File: config.mk
export PLATFORM = asap7
export DESIGN_NAME = fft_output_serializer_flat
export DESIGN_NICKNAME = d
export VERILOG_FILES = /design/src/rtl/fft_output_serializer_pkg.sv /design/src/rtl/fft_output_serializer_if.sv /design/src/rtl/fft_output_serializer_frame_slot.sv /design/src/rtl/fft_output_serializer.sv /design/src/flat_wrapper.sv
export SDC_FILE = /design/constraint.sdc
export NUM_CORES = 1
export LEC_CHECK = 0
export ABC_CLOCK_PERIOD_IN_PS = 240
export BUFFER_PORTS_ARGS = -buffer_cell BUFx2_ASAP7_75t_R
export CORE_MARGIN = 1
export CORE_UTILIZATION = 56
export CORNER = BC
export CTS_CLUSTER_DIAMETER = 30
export CTS_CLUSTER_SIZE = 12
export DETAILED_ROUTE_END_ITERATION = 16
export PLACE_DENSITY = 0.74
export SLEW_MARGIN = 10
export SYNTH_ARGS = -nofsm -noshare
export SYNTH_HDL_FRONTEND = slang
export SYNTH_SLANG_ARGS = --single-unit
File: constraint.sdc
# times in ps, capacitances in fF
create_clock -name clk -period 240 [get_ports clk]
set_input_delay 48 -clock clk [delete_from_list [all_inputs] [get_ports clk]]
set_output_delay 48 -clock clk [all_outputs]
set_load 1 [all_outputs]
File: src/rtl/fft_output_serializer_pkg.sv
// Shared FFT constants and the read-side state encoding used by the output serializer.
package fft_output_serializer_pkg;

   localparam int FFT_DATA_W   = 16;
   localparam int FFT_N_POINTS = 8;
   localparam int FFT_IDX_W    = $clog2(FFT_N_POINTS);

   typedef logic [FFT_IDX_W-1:0] bin_idx_t;

   typedef enum logic {
      RD_IDLE   = 1'b0,
      RD_STREAM = 1'b1
   } rd_state_t;

endpackage

File: src/rtl/fft_output_serializer_if.sv
// Serial FFT bin stream: valid/ready handshake carrying one complex bin per transfer.
interface fft_output_serializer_if
   import fft_output_serializer_pkg::*;
#(
   parameter int DATA_W = FFT_DATA_W
) ();

   logic              out_valid;
   logic              out_ready;
   logic [DATA_W-1:0] out_real;
   logic [DATA_W-1:0] out_imag;
   bin_idx_t          out_index;
   logic              out_last;

   modport master (
      output out_valid, out_real, out_imag, out_index, out_last,
      input  out_ready
   );

   modport slave (
      input  out_valid, out_real, out_imag, out_index, out_last,
      output out_ready
   );

endinterface

File: src/rtl/fft_output_serializer_frame_slot.sv
// One frame slot: 8 real + 8 imag words loaded in a single cycle, read one bin at a time.
module fft_frame_slot
   import fft_output_serializer_pkg::*;
#(
   parameter int DATA_W = FFT_DATA_W
) (
   input  logic              clk,
   input  logic              load,
   input  logic [DATA_W-1:0] wr_real [FFT_N_POINTS],
   input  logic [DATA_W-1:0] wr_imag [FFT_N_POINTS],
   input  bin_idx_t          rd_idx,
   output logic [DATA_W-1:0] rd_real,
   output logic [DATA_W-1:0] rd_imag
);

   logic [DATA_W-1:0] real_q [FFT_N_POINTS];
   logic [DATA_W-1:0] imag_q [FFT_N_POINTS];

   // Contents are only ever read after a load, so no reset is needed here.
   always_ff @(posedge clk) begin
      if (load) begin
         for (int k = 0; k < FFT_N_POINTS; k++) begin
            real_q[k] <= wr_real[k];
            imag_q[k] <= wr_imag[k];
         end
      end
   end

   assign rd_real = real_q[rd_idx];
   assign rd_imag = imag_q[rd_idx];

endmodule

File: src/rtl/fft_output_serializer.sv
// Ping-pong capture of a parallel 8-bin FFT frame, streamed out one bin per transfer.
// Idle capture shows bin 0 the next cycle; outputs hold while out_ready is low; a third frame is dropped.
module fft_output_serializer
   import fft_output_serializer_pkg::*;
#(
   parameter int DATA_W   = FFT_DATA_W,
   parameter int N_POINTS = FFT_N_POINTS
) (
   input  logic              clk,
   input  logic              rst,
   input  logic [DATA_W-1:0] fft_real0,
   input  logic [DATA_W-1:0] fft_real1,
   input  logic [DATA_W-1:0] fft_real2,
   input  logic [DATA_W-1:0] fft_real3,
   input  logic [DATA_W-1:0] fft_real4,
   input  logic [DATA_W-1:0] fft_real5,
   input  logic [DATA_W-1:0] fft_real6,
   input  logic [DATA_W-1:0] fft_real7,
   input  logic [DATA_W-1:0] fft_imag0,
   input  logic [DATA_W-1:0] fft_imag1,
   input  logic [DATA_W-1:0] fft_imag2,
   input  logic [DATA_W-1:0] fft_imag3,
   input  logic [DATA_W-1:0] fft_imag4,
   input  logic [DATA_W-1:0] fft_imag5,
   input  logic [DATA_W-1:0] fft_imag6,
   input  logic [DATA_W-1:0] fft_imag7,
   input  logic              fft_ready_flag,
   input  logic              clr_overrun,
   output logic              overrun,
   fft_output_serializer_if.master out_bus
);

   localparam bin_idx_t LAST_BIN = bin_idx_t'(N_POINTS - 1);

   logic [DATA_W-1:0] bin_real [FFT_N_POINTS];
   logic [DATA_W-1:0] bin_imag [FFT_N_POINTS];

   assign bin_real[0] = fft_real0;  assign bin_imag[0] = fft_imag0;
   assign bin_real[1] = fft_real1;  assign bin_imag[1] = fft_imag1;
   assign bin_real[2] = fft_real2;  assign bin_imag[2] = fft_imag2;
   assign bin_real[3] = fft_real3;  assign bin_imag[3] = fft_imag3;
   assign bin_real[4] = fft_real4;  assign bin_imag[4] = fft_imag4;
   assign bin_real[5] = fft_real5;  assign bin_imag[5] = fft_imag5;
   assign bin_real[6] = fft_real6;  assign bin_imag[6] = fft_imag6;
   assign bin_real[7] = fft_real7;  assign bin_imag[7] = fft_imag7;

   rd_state_t         state, state_nxt;
   logic              ready_q;
   logic [1:0]        full;
   logic              wr_ptr, rd_ptr;
   logic              capture, accept, drop, xfer, frame_done;
   logic [1:0]        slot_load;
   logic [DATA_W-1:0] slot_real [2];
   logic [DATA_W-1:0] slot_imag [2];

   logic              load_out, nxt_valid, nxt_bypass, nxt_sel;
   bin_idx_t          nxt_idx;

   assign capture    = fft_ready_flag && !ready_q;
   assign xfer       = out_bus.out_valid && out_bus.out_ready;
   assign frame_done = xfer && (out_bus.out_index == LAST_BIN);
   // With both slots full, the slot finishing this cycle is the write target.
   assign accept     = capture && (!full[wr_ptr] || (frame_done && (rd_ptr == wr_ptr)));
   assign drop       = capture && !accept;
   assign slot_load  = {accept && wr_ptr, accept && !wr_ptr};

   fft_frame_slot #(.DATA_W(DATA_W)) u_slot0 (
      .clk     (clk),
      .load    (slot_load[0]),
      .wr_real (bin_real),
      .wr_imag (bin_imag),
      .rd_idx  (nxt_idx),
      .rd_real (slot_real[0]),
      .rd_imag (slot_imag[0])
   );

   fft_frame_slot #(.DATA_W(DATA_W)) u_slot1 (
      .clk     (clk),
      .load    (slot_load[1]),
      .wr_real (bin_real),
      .wr_imag (bin_imag),
      .rd_idx  (nxt_idx),
      .rd_real (slot_real[1]),
      .rd_imag (slot_imag[1])
   );

   always_ff @(posedge clk) begin
      if (rst) state <= RD_IDLE;
      else     state <= state_nxt;
   end

   always_comb begin
      state_nxt = state;
      case (state)
         RD_IDLE:   if (|full || accept) state_nxt = RD_STREAM;
         RD_STREAM: if (frame_done && !full[~rd_ptr] && !accept) state_nxt = RD_IDLE;
         default:   state_nxt = RD_IDLE;
      endcase
   end

   // Selects what the output register holds next; a frame captured this very
   // cycle is taken straight from the inputs since its slot is not yet written.
   always_comb begin
      load_out   = 1'b0;
      nxt_valid  = 1'b0;
      nxt_bypass = 1'b0;
      nxt_sel    = rd_ptr;
      nxt_idx    = '0;
      case (state)
         RD_IDLE: begin
            if (|full) begin
               load_out  = 1'b1;
               nxt_valid = 1'b1;
            end else if (accept) begin
               load_out   = 1'b1;
               nxt_valid  = 1'b1;
               nxt_bypass = 1'b1;
            end
         end
         RD_STREAM: begin
            if (xfer) begin
               load_out = 1'b1;
               if (!frame_done) begin
                  nxt_valid = 1'b1;
                  nxt_idx   = out_bus.out_index + bin_idx_t'(1);
               end else if (full[~rd_ptr]) begin
                  nxt_valid = 1'b1;
                  nxt_sel   = ~rd_ptr;
               end else if (accept) begin
                  nxt_valid  = 1'b1;
                  nxt_bypass = 1'b1;
               end
            end
         end
         default: ;
      endcase
   end

   always_ff @(posedge clk) begin
      if (rst) begin
         out_bus.out_valid <= 1'b0;
         out_bus.out_index <= '0;
         out_bus.out_last  <= 1'b0;
         out_bus.out_real  <= '0;
         out_bus.out_imag  <= '0;
      end else if (load_out) begin
         out_bus.out_valid <= nxt_valid;
         out_bus.out_index <= nxt_idx;
         out_bus.out_last  <= nxt_valid && (nxt_idx == LAST_BIN);
         out_bus.out_real  <= !nxt_valid ? '0 : (nxt_bypass ? bin_real[0] : slot_real[nxt_sel]);
         out_bus.out_imag  <= !nxt_valid ? '0 : (nxt_bypass ? bin_imag[0] : slot_imag[nxt_sel]);
      end
   end

   // Free before fill so a slot finishing and refilling in one cycle stays full.
   always_ff @(posedge clk) begin
      if (rst) begin
         ready_q <= 1'b0;
         full    <= '0;
         wr_ptr  <= 1'b0;
         rd_ptr  <= 1'b0;
         overrun <= 1'b0;
      end else begin
         ready_q <= fft_ready_flag;
         if (frame_done) begin
            full[rd_ptr] <= 1'b0;
            rd_ptr       <= ~rd_ptr;
         end
         if (accept) begin
            full[wr_ptr] <= 1'b1;
            wr_ptr       <= ~wr_ptr;
         end
         if (drop)             overrun <= 1'b1;
         else if (clr_overrun) overrun <= 1'b0;
      end
   end

endmodule

File: src/flat_wrapper.sv
// flat-port wrapper written by rule: the top's interface ports become plain ports
module fft_output_serializer_flat import fft_output_serializer_pkg::*;
#(
   parameter int DATA_W   = FFT_DATA_W,
   parameter int N_POINTS = FFT_N_POINTS
)
  (clk, rst, fft_real0, fft_real1, fft_real2, fft_real3, fft_real4, fft_real5, fft_real6, fft_real7, fft_imag0, fft_imag1, fft_imag2, fft_imag3, fft_imag4, fft_imag5, fft_imag6, fft_imag7, fft_ready_flag, clr_overrun, overrun, out_bus_out_valid, out_bus_out_real, out_bus_out_imag, out_bus_out_index, out_bus_out_last, out_bus_out_ready);
  fft_output_serializer_if #(.DATA_W(DATA_W)) out_bus_i ();
  input  logic clk;
  input  logic rst;
  input  logic [DATA_W-1:0] fft_real0;
  input  logic [DATA_W-1:0] fft_real1;
  input  logic [DATA_W-1:0] fft_real2;
  input  logic [DATA_W-1:0] fft_real3;
  input  logic [DATA_W-1:0] fft_real4;
  input  logic [DATA_W-1:0] fft_real5;
  input  logic [DATA_W-1:0] fft_real6;
  input  logic [DATA_W-1:0] fft_real7;
  input  logic [DATA_W-1:0] fft_imag0;
  input  logic [DATA_W-1:0] fft_imag1;
  input  logic [DATA_W-1:0] fft_imag2;
  input  logic [DATA_W-1:0] fft_imag3;
  input  logic [DATA_W-1:0] fft_imag4;
  input  logic [DATA_W-1:0] fft_imag5;
  input  logic [DATA_W-1:0] fft_imag6;
  input  logic [DATA_W-1:0] fft_imag7;
  input  logic fft_ready_flag;
  input  logic clr_overrun;
  output logic overrun;
  output wire logic [$bits(out_bus_i.out_valid)-1:0] out_bus_out_valid;
  output wire logic [$bits(out_bus_i.out_real)-1:0] out_bus_out_real;
  output wire logic [$bits(out_bus_i.out_imag)-1:0] out_bus_out_imag;
  output wire logic [$bits(out_bus_i.out_index)-1:0] out_bus_out_index;
  output wire logic [$bits(out_bus_i.out_last)-1:0] out_bus_out_last;
  input wire logic [$bits(out_bus_i.out_ready)-1:0] out_bus_out_ready;
  assign out_bus_out_valid = out_bus_i.out_valid;
  assign out_bus_out_real = out_bus_i.out_real;
  assign out_bus_out_imag = out_bus_i.out_imag;
  assign out_bus_out_index = out_bus_i.out_index;
  assign out_bus_out_last = out_bus_i.out_last;
  assign out_bus_i.out_ready = out_bus_out_ready;
  fft_output_serializer #(.DATA_W(DATA_W), .N_POINTS(N_POINTS)) u_core (.clk(clk), .rst(rst), .fft_real0(fft_real0), .fft_real1(fft_real1), .fft_real2(fft_real2), .fft_real3(fft_real3), .fft_real4(fft_real4), .fft_real5(fft_real5), .fft_real6(fft_real6), .fft_real7(fft_real7), .fft_imag0(fft_imag0), .fft_imag1(fft_imag1), .fft_imag2(fft_imag2), .fft_imag3(fft_imag3), .fft_imag4(fft_imag4), .fft_imag5(fft_imag5), .fft_imag6(fft_imag6), .fft_imag7(fft_imag7), .fft_ready_flag(fft_ready_flag), .clr_overrun(clr_overrun), .overrun(overrun), .out_bus(out_bus_i));
endmodule
* Word level (Yosys, flattened, before mapping)
Memories as Yosys holds them, arrays and structs flattened. Cells that the tools add are included.
Cells by class: $add $sub $neg 1, order comparisons 6, eq/ne operators 3, muxes and demuxes 50, bitwise gates (word level) 7, reductions and logical operators 22
Operators by type and width (number):
- 16-bit two-way mux | 10
- 1-bit two-way mux | 28
- 1-bit logical AND | 13
- 3-bit two-way mux | 3
- 1-bit one-hot mux with 2 select lines | 4
- 3-bit equality test (second input constant) | 2
- 1-bit by 2-bit < comparator with 1-bit output (second input constant) | 3
- 2-bit two-way mux | 3
- 1-bit logical NOT | 5
- 3-bit by 1-bit adder with 3-bit output (second input constant) | 1
- 1-bit NOT | 3
- 2-bit AND | 1
- 1-bit demux with 1-bit select | 2
- 1-bit >= comparator (second input constant) | 2
- 2-bit >= comparator (second input constant) | 1
- 1-bit logical OR | 2
- 1-bit NOT with 2-bit output | 1
- 2-bit NOT | 1
- 2-bit OR | 1
- 2-bit nonzero test | 1
- 2-bit OR reduction | 1
- 1-bit equality test | 1
Word-level totals: flip-flop bits (word level) 44, memory bits (writable) 512, bits of input ports 261, output and inout bits 38, logic and storage cells 104, memories kept 4
Memories:
- u_core.u_slot0.imag_q | words 8, bits a word 16, rd ports 1, clocked after memory_dff 0, wr ports 8, RTL line fft_output_serializer_frame_slot.sv:17 | logic [DATA_W-1:0] imag_q [FFT_N_POINTS];
- u_core.u_slot0.real_q | words 8, bits a word 16, rd ports 1, clocked after memory_dff 0, wr ports 8, RTL line fft_output_serializer_frame_slot.sv:16 | logic [DATA_W-1:0] real_q [FFT_N_POINTS];
- u_core.u_slot1.imag_q | words 8, bits a word 16, rd ports 1, clocked after memory_dff 0, wr ports 8, RTL line fft_output_serializer_frame_slot.sv:17
- u_core.u_slot1.real_q | words 8, bits a word 16, rd ports 1, clocked after memory_dff 0, wr ports 8, RTL line fft_output_serializer_frame_slot.sv:16

* Depth between registers and ports, before layout
word-level depth 13, depth in mapped cells 10, depth with buffers taken out 6

* Modules after synthesis
A second synthesis with hierarchy kept.
Second synthesis, totals: cell total of the unflattened synthesis 2925, area total of the unflattened synthesis 372.038 µm²
By module, submodules not included:
- fft_frame_slot | times used 2, cells an instance 1287, area an instance 164.185 µm², sequential area each 74.650 µm²
- fft_output_serializer | times used 1, cells an instance 351, area an instance 43.667 µm², sequential area each 12.830 µm²

* Worst setup path after synthesis
Ideal clock, no wire load.
path kind input-to-reg, start in out_bus_out_ready, end reg, netlist name u_core.out_bus.out_imag[0], setup time 15.1 ps, arrival time 219.6 ps, required time 224.9 ps, path slack 5.3 ps, stages on the path 9, path buffers 3, cell sequence BUFx6f INVx3 OR3x1 BUFx3 OR3x2 NOR3x1 BUFx2 AO221x1 OA221x2
Between the ends: word-level cells in the longest chain between the ends 12, elaborated cells on any way between the ends 32, classes of those cells 24 x mux; 1 x bitwise; 5 x reduce/logical; 2 x memory
Ends and longest elaborated chain:
- start: declaration | RTL line flat_wrapper.sv:35 | input wire logic [$bits(out_bus_i.out_ready)-1:0] out_bus_out_ready;
- 1-bit logical AND (*) | RTL line fft_output_serializer.sv:60 | assign xfer = out_bus.out_valid && out_bus.out_ready;
- parallel branches: the longest is 11 deep, another holds memory read 8 x 16 bit
Every way passes the cells marked *. The select of a mux whose other input is x is not followed. A chain may end at the register's enable or synchronous reset.

* Worst setup path after layout
start reg, netlist name u_core.out_bus.out_index[0], end reg, netlist name u_core.out_bus.out_imag[5]
Between the ends: word-level cells in the longest chain between the ends 12, elaborated cells on any way between the ends 32, classes of those cells 1 x add/sub; 1 x eq/ne; 23 x mux; 1 x bitwise; 4 x reduce/logical; 2 x memory
Ends and longest elaborated chain:
- parallel branches: the longest is 12 deep, another holds memory read 8 x 16 bit
Parallel ways; which one is timed is not known. The select of a mux whose other input is x is not followed.

==> results.toml <==
[global_route]
grt_pass1_vias = 28000
grt_max_degree = 47
grt_overflow = 0
track_usage_pct = 15.9
grt_first_pass_wirelength_um = 16100

[logic_synthesis]
yosys.area.top_type = "DFFHQNx1"
synth_area_per_cell_um2 = 0.138
syn_nets = 3044
synth_top_area_share_pct = 42.1
synth_seq_cells = 556
yosys_warnings = 1
synth-seq-area-share_pct = 42.1
synth_cell_type_count = 32
synth_cells = 2783
synth_area_leaders = "DFFHQNx1 (42%), AO21x1 (15%), NOR2x1 (12%), AND4x1 (6.8%), AOI211x1 (5.8%)"
syn_area_um2 = 385

[power_and_ir_drop]
power_density_nw_per_um2 = 27300
vdd_drop_max_uv = 11800
clkPwrFrac_pct = 25.3
power_switching_mw = 3.92
pwr-share-comb_pct = 28.1
p_int_mw = 9.44
p_leak_nw = 304
switching_share_pct = 29.3
power_frac_seq_pct = 46.6

[detailed_routing]
route.m4.wl_um = 1980
ant_nets = 0
firstDrtPassIters = 4
vias = 32200
wl_m3_um = 4790
wire_per_inst_um = 2.87
drc_errors = 0
routed_wl_um = 11200
viasPerCell = 8.27
drtIter0Drc = 870
top_layer = "M6"
drt-m2-wl_um = 4100

[clock_tree]
htreeDepth = 2
clock_sinks = 556
clk_pin_slew_ps = 10
cts-root-buf = "BUFx8"
cts_tree = "built"
clk_latency_ps = 80
numCtsBuffers = 52
clock_path_buffers = 3

[floorplanning]
io_pins = 299
core_um2 = 679
die_w_um = 28.2
die-height_um = 28.2
fp-row-count = 96
start_util_pct = 56.7
die-area_um2 = 797

[critical_path]
crit_buf_inv = 2
critPathSlowestCell = "DFFHQNx3"
cp_top_family = "compound AO/OA/AOI/OAI gates"
worst-path-stages = 8
crit_type = "reg -> reg"
end_kind = "flip-flop"
arrival_ps = 323
crit_chain = "XNOR2x2, BUFx6f, NOR3x2, BUFx10, AOI211x1, AO21x1, AO221x1, OA221x2"
cp_max_fo = 26
r2r_cells = 8
worstPathRequired_ps = 308
start_kind = "flip-flop"
max_stage_delay_ps = 56

[placed_design]
dp_hpwl_um = 7480
placed_area_um2 = 412
gp_congestion = 0.631
io_buffers = 298

[finish]
post-route-cell-area_um2 = 489
nNetsFinal = 3901
layout-drive-gt1-share_pct = 37.2
n_antenna_cell = 0
area.sequential_um2 = 162
fillers = 3132
multi_input_area_um2 = 200
syn_to_final_growth_pct = 27.1

[run_status]
status = "complete, but fails checks"
violations = "negative setup slack"

[sta]
post-route-period-util_pct = 106
period_needed_ps = 255
setup_tns_ps = -1664
slew_headroom_pct = 70.2
final-setup-viol-count = 220
tightest_slew_ps = 95.4
hold_violations = 0
fin_ws_ps = -14.6
drv_slew = 0
holdWs_ps = 4.57
rsz0062_at_grt = "true"
skew_ps = 11.2
max_freq_mhz = 3930

[worst_hold_path]
hold_depth = 3
hold_class = "in -> reg"

[flow_run]
cap_violations = 0
path summary, 6_finish.rpt:
check	to	startpoint	slack, ps
hold reg to reg	u_core.u_slot0.imag_q[3][1]$_DFFE_PP_	u_core.u_slot0.imag_q[3][1]$_DFFE_PP_	46
setup / recovery	u_core.out_bus.out_imag[5]$_SDFFE_PP0P_	u_core.out_bus.out_index[0]$_SDFFE_PP0P_	-15
hold / removal	u_core.u_slot1.imag_q[0][8]$_DFFE_PP_	fft_imag0[8]	5
setup reg to reg	u_core.out_bus.out_imag[5]$_SDFFE_PP0P_	u_core.out_bus.out_index[0]$_SDFFE_PP0P_	-15
power groups by stage:
stage	registers (mW)	logic [mW]	clock network (mW)
final	6.23	3.75	3.38
after global routing	6.26	3.88	3.48
after CTS	6.15	3.56	3.37
after detailed placement	6.21	3.29	0
after global placement	6.20	3.24	0
after floorplan	6.09	2.78	0
cell type report:
type,count,area share [%]
clock inverter,3,0.125
timing repair buffer,1094,20.5
multi-input combinational,1891,40.9
clock buffer,64,3.49
sequential,556,33.1
inverter,45,0.408
tap,241,1.44
stage by stage:
| step | instances | power [mW] | util, % | setup slack (ps) |
|---|---|---|---|---|
| after global placement | 3230 | 9.45 | 60.7 | -12.6 |
| after detailed placement | 3230 | 9.49 | 60.7 | -15.3 |
| after CTS | 3850 | 13.1 | 70.2 | -9.86 |
| final | 3894 | 13.4 | 72.1 | -14.6 |
| after global routing | 3894 | 13.6 | 72.1 | -17.9 |
| after floorplan | 2783 | 8.87 | - | 5.31 |
timing repair:
item                                   CTS  global route
pin swaps                                6            11
cloned                                  21            29
resized for setup                      109           149
endpoints found under the hold margin  518             9
hold buffers                           519             7
setup buffers                           13            10
setup endpoints to repair              324           279
cells in the final DEF, fill, tap and decap left out, types with 2 or more instances in the layout:
cell and instances:
AO21x1 640, NOR3x2 3, AO21x2 5, OA21x2 41, XNOR2x2 2, BUFx8 5, OR3x1 3, AND4x1 257
OA221x2 32, OAI21x1 2, BUFx16f 48, INVx8 2, BUFx12f 58, AOI211x1 128, OR3x2 2, NOR2x1 429
BUFx6f 92, OR2x2 3, AND3x1 35, AO221x1 64, BUFx4 7, BUFx2 834, NAND2x1 5, INVx1 44
NOR2x2 90, BUFx3 88, AND4x2 2, AOI21x1 131, DFFHQNx1 554, AND2x2 8, BUFx4f 24
worst min-delay path, cell delays in order:
cell and delay [ps]:
BUFx2 10, BUFx2 15, AO21x1 16
sequential cells by signal, summed over array words and instances, names as in the netlist, 2 cells and up:
| signal | cells |
|---|---|
| u_core.u_slot0.imag_q | 128 |
| u_core.u_slot0.real_q | 128 |
| u_core.u_slot1.imag_q | 128 |
| u_core.u_slot1.real_q | 128 |
| u_core.out_bus.out_imag | 16 |
| u_core.out_bus.out_real | 16 |
| u_core.out_bus.out_index | 3 |
| u_core.full | 2 |
cells by family (layout without fill, tap and decap cells):
group                  count (synthesis)  after routing  synth area share, %
AO/OA/AOI/OAI                       1046           1046                 30.1
AND/OR/NAND/NOR                      841            842                 20.2
flip-flops                           556            556                 42.1
buffers and inverters                337           1206                 7.48
XOR/XNOR                               3              3                0.125
cell usage after synthesis, drive strengths merged:
cell type	count
OAI21	2
AO32	1
DFFHQN	556
INV	45
NOR3	4
OR2	3
OA21	41
AO221	64
AO31	1
XNOR2	2
NOR2	519
NAND2	5
AND4	258
AND3	36
OA221	32
BUF	292
AND2	9
AOI21	131
OR4	1
OA31	1
XOR2	1
AO21	645
AOI211	128
OR3	6
routing by layer:
layer	vias to the layer above	GRT usage, %
M2	17100	41.3
M7	-	0
M1	11700	-
M6	0	0.0233
M4	323	6.59
M5	6	2.74
M3	3070	27.8
(Power assumes the default switching activity.)
